===== config.mk =====
export PLATFORM = ihp-sg13g2
export DESIGN_NAME = pu_buffer_fifo
export DESIGN_NICKNAME = d
export VERILOG_FILES = /design/src/rtl/pu_buffer_fifo_pkg.sv /design/src/rtl/pu_buffer_fifo_ptr.sv /design/src/rtl/pu_buffer_fifo.sv
export SDC_FILE = /design/constraint.sdc
export NUM_CORES = 1
export LEC_CHECK = 0
export BUFFER_PORTS_ARGS = -buffer_cell sg13g2_buf_2
export CORE_MARGIN = 20
export CORE_UTILIZATION = 37
export CTS_BUF_LIST = sg13g2_buf_16
export CTS_CLUSTER_DIAMETER = 50
export DETAILED_ROUTE_END_ITERATION = 10
export GPL_TIMING_DRIVEN = 0
export PLACE_DENSITY = 0.6
export SKIP_CTS_REPAIR_TIMING = 1
export SYNTH_ARGS = -nofsm -noshare
export SYNTH_HDL_FRONTEND = slang
export SYNTH_SLANG_ARGS = --single-unit

===== constraint.sdc =====
create_clock -name clk -period 2.05 [get_ports clk]
set_clock_uncertainty 0.2 [all_clocks]
set_input_delay 0.205 -clock clk [delete_from_list [all_inputs] [get_ports clk]]
set_output_delay 0.205 -clock clk [all_outputs]
set_load 0.1 [all_outputs]

===== src/rtl/pu_buffer_fifo_pkg.sv =====
// Shared sizing helpers for the PU buffer FIFO and the SPI master/slave PUs that
// reuse the same depth arithmetic.
//   addr_width(n) : bits needed to address n words (n >= 2)
//   cnt_width(n)  : bits needed to hold an occupancy of 0..n
package pu_buffer_fifo_pkg;

  function automatic int addr_width(input int n);
    return $clog2(n);
  endfunction

  function automatic int cnt_width(input int n);
    return $clog2(n + 1);
  endfunction

endpackage


===== src/rtl/pu_buffer_fifo_ptr.sv =====
// Wrapping circular-buffer pointer. Counts 0..BUF_SIZE-1 and wraps explicitly,
// so non-power-of-two depths never alias.
//   clk  : system clock
//   rst  : synchronous active-high reset, pointer -> 0
//   clr  : synchronous flush, pointer -> 0
//   inc  : advance by one this cycle
//   ptr  : current pointer value
module pu_buffer_ptr #(
  parameter int ADDR_WIDTH = 3,
  parameter int BUF_SIZE   = 8
) (
  input  logic                  clk,
  input  logic                  rst,
  input  logic                  clr,
  input  logic                  inc,
  output logic [ADDR_WIDTH-1:0] ptr
);

  localparam logic [ADDR_WIDTH-1:0] LAST = ADDR_WIDTH'(BUF_SIZE - 1);

  logic [ADDR_WIDTH-1:0] ptr_d, ptr_q;

  always_comb begin
    ptr_d = ptr_q;
    if (clr) begin
      ptr_d = '0;
    end else if (inc) begin
      ptr_d = (ptr_q == LAST) ? '0 : ptr_q + ADDR_WIDTH'(1);
    end
  end

  always_ff @(posedge clk) begin
    if (rst) begin
      ptr_q <= '0;
    end else begin
      ptr_q <= ptr_d;
    end
  end

  assign ptr = ptr_q;

endmodule


===== src/rtl/pu_buffer_fifo.sv =====
// Circular FIFO between SPI shift logic and the PU transfer side. Strobes are
// levels; a word is committed on the falling edge of its strobe.
//   clk        : system clock
//   rst        : synchronous active-high reset
//   clr        : synchronous flush (memory and data_out keep their values)
//   wr/data_in : write strobe and data; data staged every cycle wr=1
//   oe         : read strobe; data_out reloaded every cycle oe=1 and not empty
//   data_out   : registered read data
//   full/empty : registered occupancy flags
//   count      : occupancy 0..BUF_SIZE
//   overflow   : sticky, a push was rejected
//   underflow  : sticky, a pop was rejected
module pu_buffer_fifo
  import pu_buffer_fifo_pkg::*;
#(
  parameter  int DATA_WIDTH = 8,
  parameter  int BUF_SIZE   = 8,
  localparam int ADDR_WIDTH = addr_width(BUF_SIZE),
  localparam int CNT_WIDTH  = cnt_width(BUF_SIZE)
) (
  input  logic                  clk,
  input  logic                  rst,
  input  logic                  clr,
  input  logic                  wr,
  input  logic [DATA_WIDTH-1:0] data_in,
  input  logic                  oe,
  output logic [DATA_WIDTH-1:0] data_out,
  output logic                  full,
  output logic                  empty,
  output logic [CNT_WIDTH-1:0]  count,
  output logic                  overflow,
  output logic                  underflow
);

  localparam logic [CNT_WIDTH-1:0] CNT_MAX = CNT_WIDTH'(BUF_SIZE);

  logic [DATA_WIDTH-1:0] mem [BUF_SIZE];

  logic [DATA_WIDTH-1:0] stage_d, stage_q;
  logic [DATA_WIDTH-1:0] dout_d, dout_q;
  logic                  wr_dly_d, wr_dly_q, oe_dly_d, oe_dly_q;
  logic                  wr_blk_d, wr_blk_q, oe_blk_d, oe_blk_q;
  logic [CNT_WIDTH-1:0]  count_d, count_q;
  logic                  full_d, full_q, empty_d, empty_q;
  logic                  ovf_d, ovf_q, udf_d, udf_q;

  logic [ADDR_WIDTH-1:0] wr_ptr, rd_ptr;
  logic                  push, pop, push_ok, pop_ok;

  always_comb begin
    // rst and clr both discard whatever strobe edge is pending this cycle.
    push    = wr_dly_q & ~wr & ~clr & ~rst;
    pop     = oe_dly_q & ~oe & ~clr & ~rst;
    // A same-cycle push cannot rescue a pop on empty, but a pop frees room for a push.
    pop_ok  = pop & ~empty_q;
    push_ok = push & (~full_q | pop_ok);

    stage_d  = wr ? data_in : stage_q;
    dout_d   = (oe & ~empty_q) ? mem[rd_ptr] : dout_q;

    // A strobe that is high while clr is asserted stays blocked until it drops,
    // so holding it across the flush never produces an edge-reg set / commit.
    wr_blk_d = wr_blk_q & wr;
    oe_blk_d = oe_blk_q & oe;
    wr_dly_d = wr & ~wr_blk_q;
    oe_dly_d = oe & ~oe_blk_q;

    count_d = count_q;
    case ({push_ok, pop_ok})
      2'b10:   count_d = count_q + CNT_WIDTH'(1);
      2'b01:   count_d = count_q - CNT_WIDTH'(1);
      default: count_d = count_q;
    endcase

    ovf_d = ovf_q | (push & ~push_ok);
    udf_d = udf_q | (pop & ~pop_ok);

    if (clr) begin
      stage_d  = '0;
      dout_d   = dout_q;
      wr_blk_d = wr;
      oe_blk_d = oe;
      wr_dly_d = 1'b0;
      oe_dly_d = 1'b0;
      count_d  = '0;
      ovf_d    = 1'b0;
      udf_d    = 1'b0;
    end

    full_d  = (count_d == CNT_MAX);
    empty_d = (count_d == '0);
  end

  always_ff @(posedge clk) begin
    if (rst) begin
      stage_q  <= '0;
      dout_q   <= '0;
      wr_dly_q <= 1'b0;
      oe_dly_q <= 1'b0;
      wr_blk_q <= wr;
      oe_blk_q <= oe;
      count_q  <= '0;
      full_q   <= 1'b0;
      empty_q  <= 1'b1;
      ovf_q    <= 1'b0;
      udf_q    <= 1'b0;
    end else begin
      stage_q  <= stage_d;
      dout_q   <= dout_d;
      wr_dly_q <= wr_dly_d;
      oe_dly_q <= oe_dly_d;
      wr_blk_q <= wr_blk_d;
      oe_blk_q <= oe_blk_d;
      count_q  <= count_d;
      full_q   <= full_d;
      empty_q  <= empty_d;
      ovf_q    <= ovf_d;
      udf_q    <= udf_d;
    end
  end

  // Storage array: no reset, written only by an accepted push.
  always_ff @(posedge clk) begin
    if (push_ok) begin
      mem[wr_ptr] <= stage_q;
    end
  end

  pu_buffer_ptr #(.ADDR_WIDTH(ADDR_WIDTH), .BUF_SIZE(BUF_SIZE)) u_wr_ptr (
    .clk (clk),
    .rst (rst),
    .clr (clr),
    .inc (push_ok),
    .ptr (wr_ptr)
  );

  pu_buffer_ptr #(.ADDR_WIDTH(ADDR_WIDTH), .BUF_SIZE(BUF_SIZE)) u_rd_ptr (
    .clk (clk),
    .rst (rst),
    .clr (clr),
    .inc (pop_ok),
    .ptr (rd_ptr)
  );

  assign data_out  = dout_q;
  assign full      = full_q;
  assign empty     = empty_q;
  assign count     = count_q;
  assign overflow  = ovf_q;
  assign underflow = udf_q;

endmodule


Word level (Yosys, flattened, before mapping):

Memories as Yosys holds them, arrays and structs flattened. A register that Yosys moved wholly into a read port is not among the register bits.
Index checks and enable logic that the tools add are counted.
Widths: inputs -> output; s select.

* add/subtract/negate cells: 4
* equal/unequal tests: 5
* mux-type cells: 10
* bitwise gates (word level): 28
* reductions and logical operators: 3

Operators with widths (count)
* $and 1x1->1: 15
* $not 1->1: 10
* $pmux 4 s2: 1
* $add 3x1->3 const B: 2
* $eq 3x3->1 const B: 2
* $mux 1: 6
* $mux 3: 2
* $add 4x1->4 const B: 1
* $eq 4x4->1 const B: 1
* $logic_not 4->1: 1
* $mux 4: 1
* $sub 4x1->4 const B: 1
* $or 1x1->1: 3
* $eq 2x1->1 const B: 1
* $eq 2x2->1 const B: 1
* $reduce_and 2->1: 1
* $reduce_or 2->1: 1

* flip-flop bits (word level): 26
* bits in writable memories: 64
* output and inout bits: 16
* logic and storage cells: 63
* memories: 1

Memories
* mem: depth 8, width 8, read ports 1, clocked after Yosys merged registers in 1, wr ports 1, line pu_buffer_fifo.sv:37 `logic [DATA_WIDTH-1:0] mem [BUF_SIZE];`

Longest topological paths before layout:

Gate-level depths: netlist of the first run.

* word-level depth: 11
* gate-level depth with buffers: 7
* depth with buffers taken out: 5

Modules after synthesis:

From an unflattened synthesis of the first run, not the netlist that was laid out.

* cell total of the unflattened synthesis: 339
* area, all modules: 8124.8 um2

Modules (own cells, without submodules)
* pu_buffer_fifo: instances 1, cells each 315, area an instance 7627.6 um2, sequential area each 4507.0 um2
* pu_buffer_ptr: instances 2, cells each 12, area an instance 248.6 um2, sequential area each 147.0 um2

Worst setup path after synthesis of the first run:

OpenSTA, ideal clock, no wires.

* kind: register to register
* start: register empty_q, in the netlist empty
* end: memory mem[0][0]
* library setup time: 0.122 ns
* arrival time: 1.263 ns
* slack: 0.464 ns
* cell stages (with the launch flop): 5
* path through: dfrbpq_1 nor3_2 o21ai_1 nor3_2 mux2_1

* longest elaborated chain between the ends: 6

Ends and longest elaborated chain
* start, declared: line pu_buffer_fifo.sv:44 `logic full_d, full_q, empty_d, empty_q;`
* start signal, assigned: line pu_buffer_fifo.sv:116 `empty_q <= empty_d;`
* $not 1->1: line pu_buffer_fifo.sv:55 `pop_ok = pop & ~empty_q;`
* $and 1x1->1: line pu_buffer_fifo.sv:55
* $or 1x1->1: line pu_buffer_fifo.sv:56 `push_ok = push & (~full_q | pop_ok);`
* $and 1x1->1: line pu_buffer_fifo.sv:56
* $mux 1: line pu_buffer_fifo.sv:124 `if (push_ok) begin`
* $mux 1 (implied by the code): line pu_buffer_fifo.sv:125 `mem[wr_ptr] <= stage_q;`
* end, declared: line pu_buffer_fifo.sv:37

No other way between the ends.

Worst setup path after layout of the first run:

* start: input oe
* end: register dout_q[1], in the netlist data_out[1], read port of mem

* longest elaborated chain between the ends: 2

Ends and longest elaborated chain
* start, declared: line pu_buffer_fifo.sv:26 `input logic oe,`
* $and 1x1->1: line pu_buffer_fifo.sv:59 `dout_d = (oe & ~empty_q) ? mem[rd_ptr] : dout_q;`
* $reduce_and 2->1 (no line)
* end, declared: line pu_buffer_fifo.sv:40 `logic [DATA_WIDTH-1:0] dout_d, dout_q;`

No other way between the ends.
A chain may end at the register's enable or synchronous reset.

==> results of run 1 <==
## worst paths after layout
path | from | end | slack [ps] | cells after the start
setup / recovery | oe | data_out[1] | 190 | 8
hold / removal | oe_blk_q | oe_dly_q | 60 | 1
setup reg to reg | u_rd_ptr.ptr[0] | data_out[2] | 220 | 7
hold reg to reg | oe_blk_q | oe_dly_q | 60 | 1
## cells by family (layout without fill, tap and decap cells)
logic type,after synthesis,after routing
and+or+nand+nor,75,75
xor gates and xnor gates,8,8
buffers and inverters,35,122
AOI/OAI and AO/OA,48,48
other,1,98
muxes,82,82
DFF,98,98
## through the flow
| step | total power [mW] | worst slack, ps |
|---|---|---|
| 2_1_floorplan | 2.69 | 464 |
| 5_1_grt | 4.62 | 24.1 |
| 3_5_place_dp | 2.72 | 36.9 |
| 6_report | 4.52 | 193 |
| 4_1_cts | 4.54 | 34.7 |
| 3_3_place_gp | 2.71 | 168 |
## Yosys cell counts
| master | n | area share (%) |
|---|---|---|
| nand2b_1 | 19 | 2.1 |
| tiehi | 1 | 0.089 |
| mux2_1 | 66 | 15 |
| a22oi_1 | 1 | 0.13 |
| and2_1 | 2 | 0.22 |
| xnor2_1 | 5 | 0.89 |
| xor2_1 | 3 | 0.54 |
| nand2_1 | 12 | 1.1 |
| and3_1 | 1 | 0.16 |
| a21o_1 | 1 | 0.16 |
| nor4_1 | 1 | 0.13 |
| nand3_1 | 7 | 0.78 |
| and4_1 | 1 | 0.18 |
| dfrbpq_1 | 98 | 59 |
| nor2_1 | 15 | 1.3 |
| buf_2 | 6 | 0.67 |
| nor3_2 | 5 | 1.0 |
| nor2b_1 | 4 | 0.45 |
| inv_1 | 9 | 0.60 |
| a21oi_1 | 26 | 2.9 |
| mux4_1 | 16 | 7.5 |
| nand4_1 | 2 | 0.27 |
| or2_1 | 1 | 0.11 |
| buf_1 | 18 | 1.6 |
| nor3_1 | 5 | 0.56 |
| buf_4 | 2 | 0.36 |
| o21ai_1 | 20 | 2.2 |
## registers in the layout (all words and copies together), names as in the netlist, 3 cells and up
signal	cells
mem	64
stage_q	8
u_rd_ptr.ptr	3
data_out	8
u_wr_ptr.ptr	3
count	4
## per-layer routing
metal | wire [µm] | share of wire, % | up-vias
Metal2 | 6810 | 50 | 1216
Metal3 | 6910 | 50 | 8
Metal5 | 0 | 0 | -
Metal1 | - | - | 1580
Metal4 | 28 | 0.20 | 0
## power by group through the flow
| stage | clock network [mW] | registers [mW] | logic (mW) |
|---|---|---|---|
| after floorplan | 0 | 2.63 | 0.0545 |
| after global placement | 0 | 2.63 | 0.0790 |
| after detailed placement | 0 | 2.63 | 0.0853 |
| after CTS | 1.84 | 2.61 | 0.0856 |
| after global routing | 1.90 | 2.61 | 0.109 |
| final | 1.81 | 2.61 | 0.0972 |
## worst max-delay path, cell delays in order
cell	delay, ps
buf_2	60
dlygate4sd3_1	370
inv_1	50
nor3_1	470
buf_1	240
buf_1	190
o21ai_1	100
a21oi_1	70
## area by class of cell
type | instances | share of cell area, %
Timing Repair Buffer | 56 | 5.30
Sequential cell | 98 | 47.0
Clock buffer | 17 | 7.55
Multi-Input combinational cell | 213 | 29.8
Inverter | 9 | 0.480
Tie cell | 98 | 6.97
Buffer | 26 | 2.10
Clock inverter | 14 | 0.746
==> impl_metrics.json, run 1 <==
{
  "endpoint_kind": "flop",
  "netlist_instances": 347,
  "firstDrtPassIters": 4,
  "drv_fanout": 1,
  "startpoint_type": "primary input",
  "die_height_um": 188,
  "drtAntennaViolNets": 0,
  "globalplace.congestion": 0.508,
  "remaining_drc_errors": 0,
  "hold_violations": 0,
  "grt_usage_pct": 5.46,
  "clock-root-buffer": "buf_16",
  "use_metal3_pct": 10.1,
  "n_tap_cell": 0,
  "synth_compound_area_share_pct": 5.43,
  "cts.sinks": 98,
  "netlist_area_um2": 8120,
  "die_w_um": 188,
  "ir_drop_v": 0.0114,
  "fin_crit_ps": 1860,
  "fin_cells": 531,
  "synth_comb_area_leader": "multiplexers",
  "tritoncts": "built",
  "grt-busiest-layer": "Metal2",
  "rsz0062_at_grt": "no",
  "dp_hpwl_mm": 10.3,
  "multi_input_area_um2": 3050,
  "required_ps": 1950,
  "slew_headroom_pct": 76.9,
  "worstHoldPathType": "reg -> reg",
  "io_pins": 29,
  "dpl-instance-area_um2": 9210,
  "fp.coreArea_um2": 21200,
  "yosys.area_share.simple_pct": 8.40,
  "switching_share_pct": 14.6,
  "via_per_inst": 5.28,
  "wirelength_mm": 13.8,
  "yosysSeqAreaShare_pct": 59.1,
  "clockBufferDepth": 2,
  "crit_type": "in -> reg",
  "dieArea_um2": 35400,
  "synth_seq_cells": 98,
  "cp_max_fo": 8,
  "drive_gt1_share_pct": 11.1,
  "use_metal2_pct": 11.9,
  "total_leakage_power_nw": 749,
  "finalCritPeriodShare_pct": 90.6,
  "pwr_density_cell_nw_per_um2": 443,
  "final_area_um2": 10200,
  "violations": "max-fanout violations",
  "vias": 2804,
  "grt_max_degree": 17,
  "combPwrFrac_pct": 2.2,
  "cts_max_level": 4,
  "timing.hold.ws_ps": 60.9,
  "grt_pass1_vias": 3099,
  "yosys.cell_types.count": 27,
  "layout_common_cells": "dfrbpq_1 (98), tiehi (98), mux2_1 (66), buf_1 (36), buf_2 (35)",
  "status": "finished with violations",
  "p_sw_uw": 659,
  "cap_violations": 0,
  "portBuffers": 28,
  "regArea_um2": 4800,
  "clk_pin_slew_ps": 30,
  "dp_cells": 491,
  "clk_latency_ps": 220,
  "numCtsBuffers": 17,
  "tns_ps": 0,
  "grt_pass1_wl_mm": 21.2,
  "worstMarginPinSlew_ps": 578,
  "nFillCells": 1189,
  "wl_per_cell_um": 25.9,
  "clkPwrFrac_pct": 40.1,
  "grtUsagemetal4_pct": 0,
  "post-route-util_pct": 48.1,
  "area_growth_pct": 25.8,
  "synthMuxAreaShare_pct": 22.3,
  "start_util_pct": 38.2,
  "n_antenna_cell": 0,
  "p_int_mw": 3.86,
  "seqPwrFrac_pct": 57.7,
  "fmax_mhz": 539,
  "maxSlewViolCount": 0,
  "setup_viol": 0,
  "yosys_warnings": 1,
  "grt_overflow_total": 0,
  "drtIter0Drc": 94,
  "fin_nets": 532,
  "avgSynthCellArea_um2": 23.4,
  "synth-xor-area-share_pct": 1.43,
  "antenna_found_initial": 0,
  "rows": 38,
  "crit_arrival_ps": 1750
}
Power figures use the tool's default switching activity.
==> run 2, diff against run 1 <==
Settings changed: SYNTH_HIERARCHICAL set to 1.
==> run 2 against run 1 <==
Largest power group unchanged. Critical path depth did not move. The run still ends with max-fanout violations unresolved. Combinational power about the same. Critical endpoint unchanged. Register-to-register slack gained 20 ps.
==> impl_metrics.json, run 2 <==
{
  "status": "finished with violations",
  "violations": "max-fanout violations",
  "combPwrFrac_pct": 2.2,
  "yosysSeqAreaShare_pct": 59.1,
  "path_delay_family": "buffers and inverters",
  "clockBufferDepth": 2,
  "drv_fanout": 1,
  "r2r_cells": 7,
  "drtAntennaViolNets": 0,
  "cap_violations": 0,
  "yosysMostFrequentCell": "dfrbpq_1",
  "p_sw_uw": 659,
  "use_metal3_pct": 9.90,
  "cts.sinks": 98,
  "grt_max_degree": 17,
  "fin_cells": 525,
  "netlist_instances": 339,
  "hold-path-cell-count": 1,
  "worstMarginPinSlew_ps": 683,
  "via_per_inst": 5.43,
  "top_register": "mem",
  "io_pins": 29,
  "grt_pass1_vias": 3126,
  "ir_drop_v": 0.00618,
  "crit_arrival_ps": 1790,
  "tritoncts": "built",
  "fin_nets": 526,
  "nFillCells": 1178,
  "crit_type": "in -> reg",
  "largest_register_ffs": 64,
  "area_growth_pct": 26.4,
  "r2r_end": "data_out[1]",
  "endpoint_kind": "flop",
  "grt_pass1_wl_mm": 21.7,
  "wl_per_cell_um": 26.5,
  "synth.area.top_cells": "dfrbpq_1 (59%), mux2_1 (15%), mux4_1 (7.5%)",
  "remaining_drc_errors": 0,
  "wirelength_mm": 13.9,
  "n_antenna_cell": 0,
  "synthTopCellsByCount": "dfrbpq_1 (98), mux2_1 (65), a21oi_1 (31)",
  "clock-root-buffer": "buf_16",
  "pwr_density_cell_nw_per_um2": 440,
  "rsz0062_at_grt": "no",
  "n_tap_cell": 0,
  "fmax_mhz": 528,
  "avgSynthCellArea_um2": 24.0,
  "die_height_um": 188,
  "grt_usage_pct": 5.56,
  "path_cells": "dlygate4sd3_1 > buf_2 > inv_1 > nor3_1 > buf_2 > buf_1 > o21ai_1 > a21oi_1",
  "globalplace.congestion": 0.506,
  "yosys_warnings": 5,
  "startpoint_type": "primary input",
  "grt-busiest-layer": "Metal2",
  "use_metal2_pct": 12.6,
  "crit_buf_inv": 5,
  "clkPwrFrac_pct": 40.1,
  "rows": 38,
  "antenna_found_initial": 0,
  "dieArea_um2": 35400,
  "fp.coreArea_um2": 21200,
  "p_int_mw": 3.86,
  "clk_pin_slew_ps": 30,
  "drtIter0Drc": 114,
  "worst_path_most_repeated_cell": "buf_2",
  "synth_top_area_share_pct": 59.1,
  "vias": 2852,
  "hold_violations": 0,
  "switching_share_pct": 14.6,
  "start_util_pct": 38.3,
  "numCtsBuffers": 17,
  "dp_cells": 481,
  "setup_viol": 0,
  "synth_seq_cells": 98,
  "cp_max_fo": 8,
  "yosys.cell_types.count": 30,
  "grtUsagemetal4_pct": 0,
  "seqPwrFrac_pct": 57.7,
  "layout_common_cells": "dfrbpq_1 (98), tiehi (98), mux2_1 (65), buf_2 (32), a21oi_1 (31)",
  "drive_gt1_share_pct": 13.0,
  "total_leakage_power_nw": 749,
  "maxSlewViolCount": 0,
  "grt_overflow_total": 0,
  "slowest_delay_ps": 540,
  "required_ps": 1950,
  "crit_path_top_delay_cell": "nor3_1",
  "holdPathEnd": "oe_dly_q",
  "portBuffers": 28,
  "slew_headroom_pct": 72.8,
  "min_from": "oe_blk_q",
  "final_area_um2": 10300,
  "fin_crit_ps": 1890,
  "rr_startpoint": "u_rd_ptr/ptr[2]",
  "worstHoldPathType": "reg -> reg",
  "clk_latency_ps": 220,
  "netlist_area_um2": 8120,
  "regToRegSetupSlack_ps": 240,
  "dpl-instance-area_um2": 9210,
  "cts_max_level": 4,
  "p_total_mw": 4.52,
  "finalCritPeriodShare_pct": 92.4,
  "yosys.area.top_type": "dfrbpq_1",
  "synthFlopType": "dfrbpq_1",
  "firstDrtPassIters": 4,
  "die_w_um": 188,
  "dp_hpwl_mm": 10.5
}
run 2: cell types whose count changed in the layout (fill, tap and decap cells not counted), sizes merged, moves of 3 or more:
cell / previous run / this run
xor2: 3 / 7
a21oi: 26 / 33
xnor2: 5 / 2
nor2b: 4 / 12
buf: 90 / 80
dlygate4sd3: 9 / 13
o21ai: 20 / 9
nand2b: 19 / 11
nand2: 12 / 16
run 2: layer usage:
metal	up-vias	wire (µm)
Metal5	-	0
Metal4	0	74
Metal3	21	6810
Metal2	1263	7020
Metal1	1568	-
run 2: kinds of logic (layout without fill, tap and decap cells):
group	count (synthesis)	after routing	share of synthesized area (%)
other	3	98	0.268
AOI/OAI and AO/OA	46	46	5.40
muxes	81	81	22.0
DFF	98	98	59.1
buffers and inverters	23	114	2.70
and+or+nand+nor	79	79	8.91
xor gates and xnor gates	9	9	1.61
run 2: worst max-delay path by stage:
| stage | from | endpoint | slack (ps) | cells after the start |
|---|---|---|---|---|
| after floorplan | empty | mem[5][0] | 540 | 6 |
| after global placement | rst | u_rd_ptr/ptr[2] | 100 | 8 |
| after detailed placement | rst | u_rd_ptr/ptr[2] | -100 | 11 |
| after CTS | rst | u_rd_ptr/ptr[2] | 120 | 11 |
| after global routing | oe | data_out[1] | 10 | 8 |
| final | oe | data_out[1] | 160 | 8 |
run 2: power by group through the flow:
stage	combinational, mW	sequential (mW)	clock, mW
4_1_cts	0.0839	2.61	1.85
3_5_place_dp	0.0836	2.63	0
3_3_place_gp	0.0708	2.64	0
6_report	0.100	2.61	1.81
2_1_floorplan	0.0484	2.63	0
5_1_grt	0.113	2.61	1.92
run 2: cell type report:
type,count,area (µm²),share of cell area (%)
sequential,98,4800,46.8
multi-input combinational,215,3080,30.0
clock buffer,17,771,7.51
buffer,16,181,1.77
inverter,7,38.1,0.371
timing repair buffer,60,606,5.90
clock inverter,14,76.2,0.742
tie,98,711,6.93
run 2: metrics by stage:
step | TNS [ps] | hold slack, ps | setup slack (ps) | utilization [%]
after floorplan | 0 | 35.3 | 542 | -
after global placement | 0 | 45.6 | 99.6 | 42.7
after detailed placement | -153 | 55.5 | -103 | 43.4
after CTS | 0 | -90.5 | 121 | 47.3
after global routing | 0 | 65.5 | 12.9 | 48.4
final | 0 | 58.8 | 157 | 48.4
==> run 3, diff against run 2 <==
Settings changed: ABC_AREA set to 1, PLACE_DENSITY 0.6 to 0.59.
==> run 3 against run 2 <==
The run ends with negative hold slack, max-fanout violations unresolved. Synthesized cell count is 58% higher. Non-clock buffer count up 29. First-iteration DRC count is 92% higher. Final cell count grew 40%. Hold slack got worse by 61 ps. Via count grew 38%. Highest routed layer is now Metal5.
==> impl_metrics.json, run 3 <==
{
  "die_height_um": 192,
  "seqPwrFrac_pct": 57.6,
  "synth_top_area_share_pct": 56.1,
  "tns_ps": 0,
  "total_leakage_power_nw": 781,
  "rr_startpoint": "u_rd_ptr/ptr[2]",
  "remaining_drc_errors": 0,
  "pre_cts_ws_ps": -459,
  "yosys_warnings": 5,
  "cts.sinks": 98,
  "fin_nets": 738,
  "synth.area.top_cells": "dfrbpq_1 (56%), o21ai_1 (9.3%), nand2_1 (7.4%)",
  "synthFlopType": "dfrbpq_1",
  "clock-root-buffer": "buf_16",
  "drive_gt1_share_pct": 12.5,
  "clkPwrFrac_pct": 40.2,
  "startpoint": "rst",
  "timing.hold.ws_ps": -2.38,
  "area_growth_pct": 25.6,
  "fmax_mhz": 529,
  "top_register": "mem",
  "io_pins": 29,
  "die_w_um": 192,
  "grt_pass1_wl_mm": 26.3,
  "p_int_mw": 3.86,
  "wirelength_mm": 17.1,
  "ir_drop_v": 0.00935,
  "yosysMostFrequentCell": "dfrbpq_1",
  "globalplace.congestion": 0.511,
  "finalCritPeriodShare_pct": 92.2,
  "portBuffers": 28,
  "p_sw_uw": 678,
  "clockBufferDepth": 2,
  "drtIter0Drc": 219,
  "fp.coreArea_um2": 22400,
  "status": "finished with violations",
  "grt_overflow_total": 0,
  "netlist_area_um2": 8560,
  "yosys.area.top_type": "dfrbpq_1",
  "n_tap_cell": 0,
  "firstDrtPassIters": 4,
  "n_antenna_cell": 0,
  "clk_latency_ps": 220,
  "slew_headroom_pct": 86.4,
  "avgSynthCellArea_um2": 16.0,
  "start_util_pct": 38.3,
  "largest_register_ffs": 64,
  "worstHoldPathType": "in -> reg",
  "startpoint_type": "primary input",
  "dp_hpwl_mm": 13.2,
  "hold_violations": 1,
  "dieArea_um2": 36900,
  "post-route-util_pct": 48.1,
  "required_ps": 1930,
  "min_from": "oe",
  "drtAntennaViolNets": 0,
  "worstMarginPinSlew_ps": 341,
  "final_area_um2": 10700,
  "vias": 3940,
  "maxSlewViolCount": 0,
  "fin_crit_ps": 1890,
  "setup_viol": 0,
  "hold-path-cell-count": 3,
  "combPwrFrac_pct": 2.2,
  "nFillCells": 1315,
  "regToRegSetupSlack_ps": 230,
  "yosysSeqAreaShare_pct": 56.1,
  "endpoint_kind": "flop",
  "rsz0062_at_grt": "no",
  "drv_fanout": 1,
  "dpl-instance-area_um2": 9740,
  "holdPathEnd": "oe_blk_q",
  "switching_share_pct": 14.9,
  "rows": 39,
  "synth_seq_cells": 98,
  "cp_max_fo": 8,
  "setup_ws_ps": 159,
  "yosys.cell_types.count": 26,
  "grt_usage_pct": 6.49,
  "r2r_cells": 10,
  "grt_pass1_vias": 4040,
  "grt_max_degree": 17,
  "cts_max_level": 4,
  "wl_per_cell_um": 23.1,
  "cap_violations": 0,
  "tritoncts": "built",
  "clk_pin_slew_ps": 30,
  "violations": "negative hold slack, max-fanout violations",
  "layout_common_cells": "dfrbpq_1 (98), tiehi (98), o21ai_1 (88), nand2_1 (87), inv_1 (63)",
  "pwr_density_cell_nw_per_um2": 422,
  "crit_type": "in -> reg",
  "numCtsBuffers": 17,
  "via_per_inst": 5.35,
  "netlist_instances": 536,
  "crit_arrival_ps": 1770,
  "r2r_end": "data_out[2]",
  "antenna_found_initial": 0,
  "synthTopCellsByCount": "dfrbpq_1 (98), o21ai_1 (88), nand2_1 (87)"
}
## run 3: changes by cell type after synthesis, sizes merged, moves of 21 or more
cell | previous run | this run
nand2b | 11 | 32
inv | 7 | 52
nand3 | 6 | 59
o21ai | 9 | 88
mux2 | 65 | 0
nand2 | 16 | 94
## run 3: cells by family after synthesis
| group | count (synthesis) | share of synthesized area, % |
|---|---|---|
| other | 3 | 0.254 |
| buffers and inverters | 82 | 7.46 |
| DFF | 98 | 56.1 |
| xor gates and xnor gates | 2 | 0.339 |
| AOI/OAI and AO/OA | 129 | 13.9 |
| and+or+nand+nor | 222 | 22.0 |
## run 3: worst max-delay path by stage
| stage | end | slack [ps] | depth (start not counted) |
|---|---|---|---|
| after detailed placement | mem[3][3] | -460 | 15 |
| final | mem[3][3] | 160 | 15 |
| after CTS | mem[3][3] | -220 | 15 |
| after global placement | mem[3][3] | 30 | 11 |
| after floorplan | mem[0][7] | 420 | 9 |
| after global routing | mem[6][2] | 20 | 15 |
## run 3: critical path: stages
cell and delay (ps):
buf_2 100, buf_16 90, buf_2 120, nor2_2 80, buf_4 140, nand2_2 70, inv_2 60, nor2_1 60
nor2b_2 80, buf_4 130, nand3_1 180, buf_2 150, buf_4 80, buf_2 110, o21ai_1 100
## run 3: layer usage
metal	track usage, %	vias to the layer above	routed length (µm)
Metal2	15.1	1741	8620
Metal4	0	2	460
Metal1	-	2134	-
Metal3	11.2	63	7970
Metal5	0	-	1
## run 3: area by class of cell
cell class / count / area (µm²) / share of cell area [%]
tie: 98 / 711 / 6.62
buffer: 30 / 350 / 3.26
timing repair buffer: 75 / 644 / 5.99
multi-input combinational: 353 / 3100 / 28.8
clock inverter: 14 / 76.2 / 0.709
sequential: 98 / 4800 / 44.7
inverter: 52 / 296 / 2.75
clock buffer: 17 / 771 / 7.17
## run 3: power groups by stage
stage	combinational, mW	sequential [mW]	clock [mW]
after detailed placement	0.0946	2.63	0
after global routing	0.115	2.61	1.92
after floorplan	0.0573	2.63	0
after CTS	0.0948	2.61	1.85
final	0.101	2.61	1.82
after global placement	0.0855	2.63	0
## run 3: metrics by stage
step,power (mW),instances
2_1_floorplan,2.69,631
3_3_place_gp,2.72,659
3_5_place_dp,2.73,692
4_1_cts,4.55,723
5_1_grt,4.65,737
6_report,4.53,737
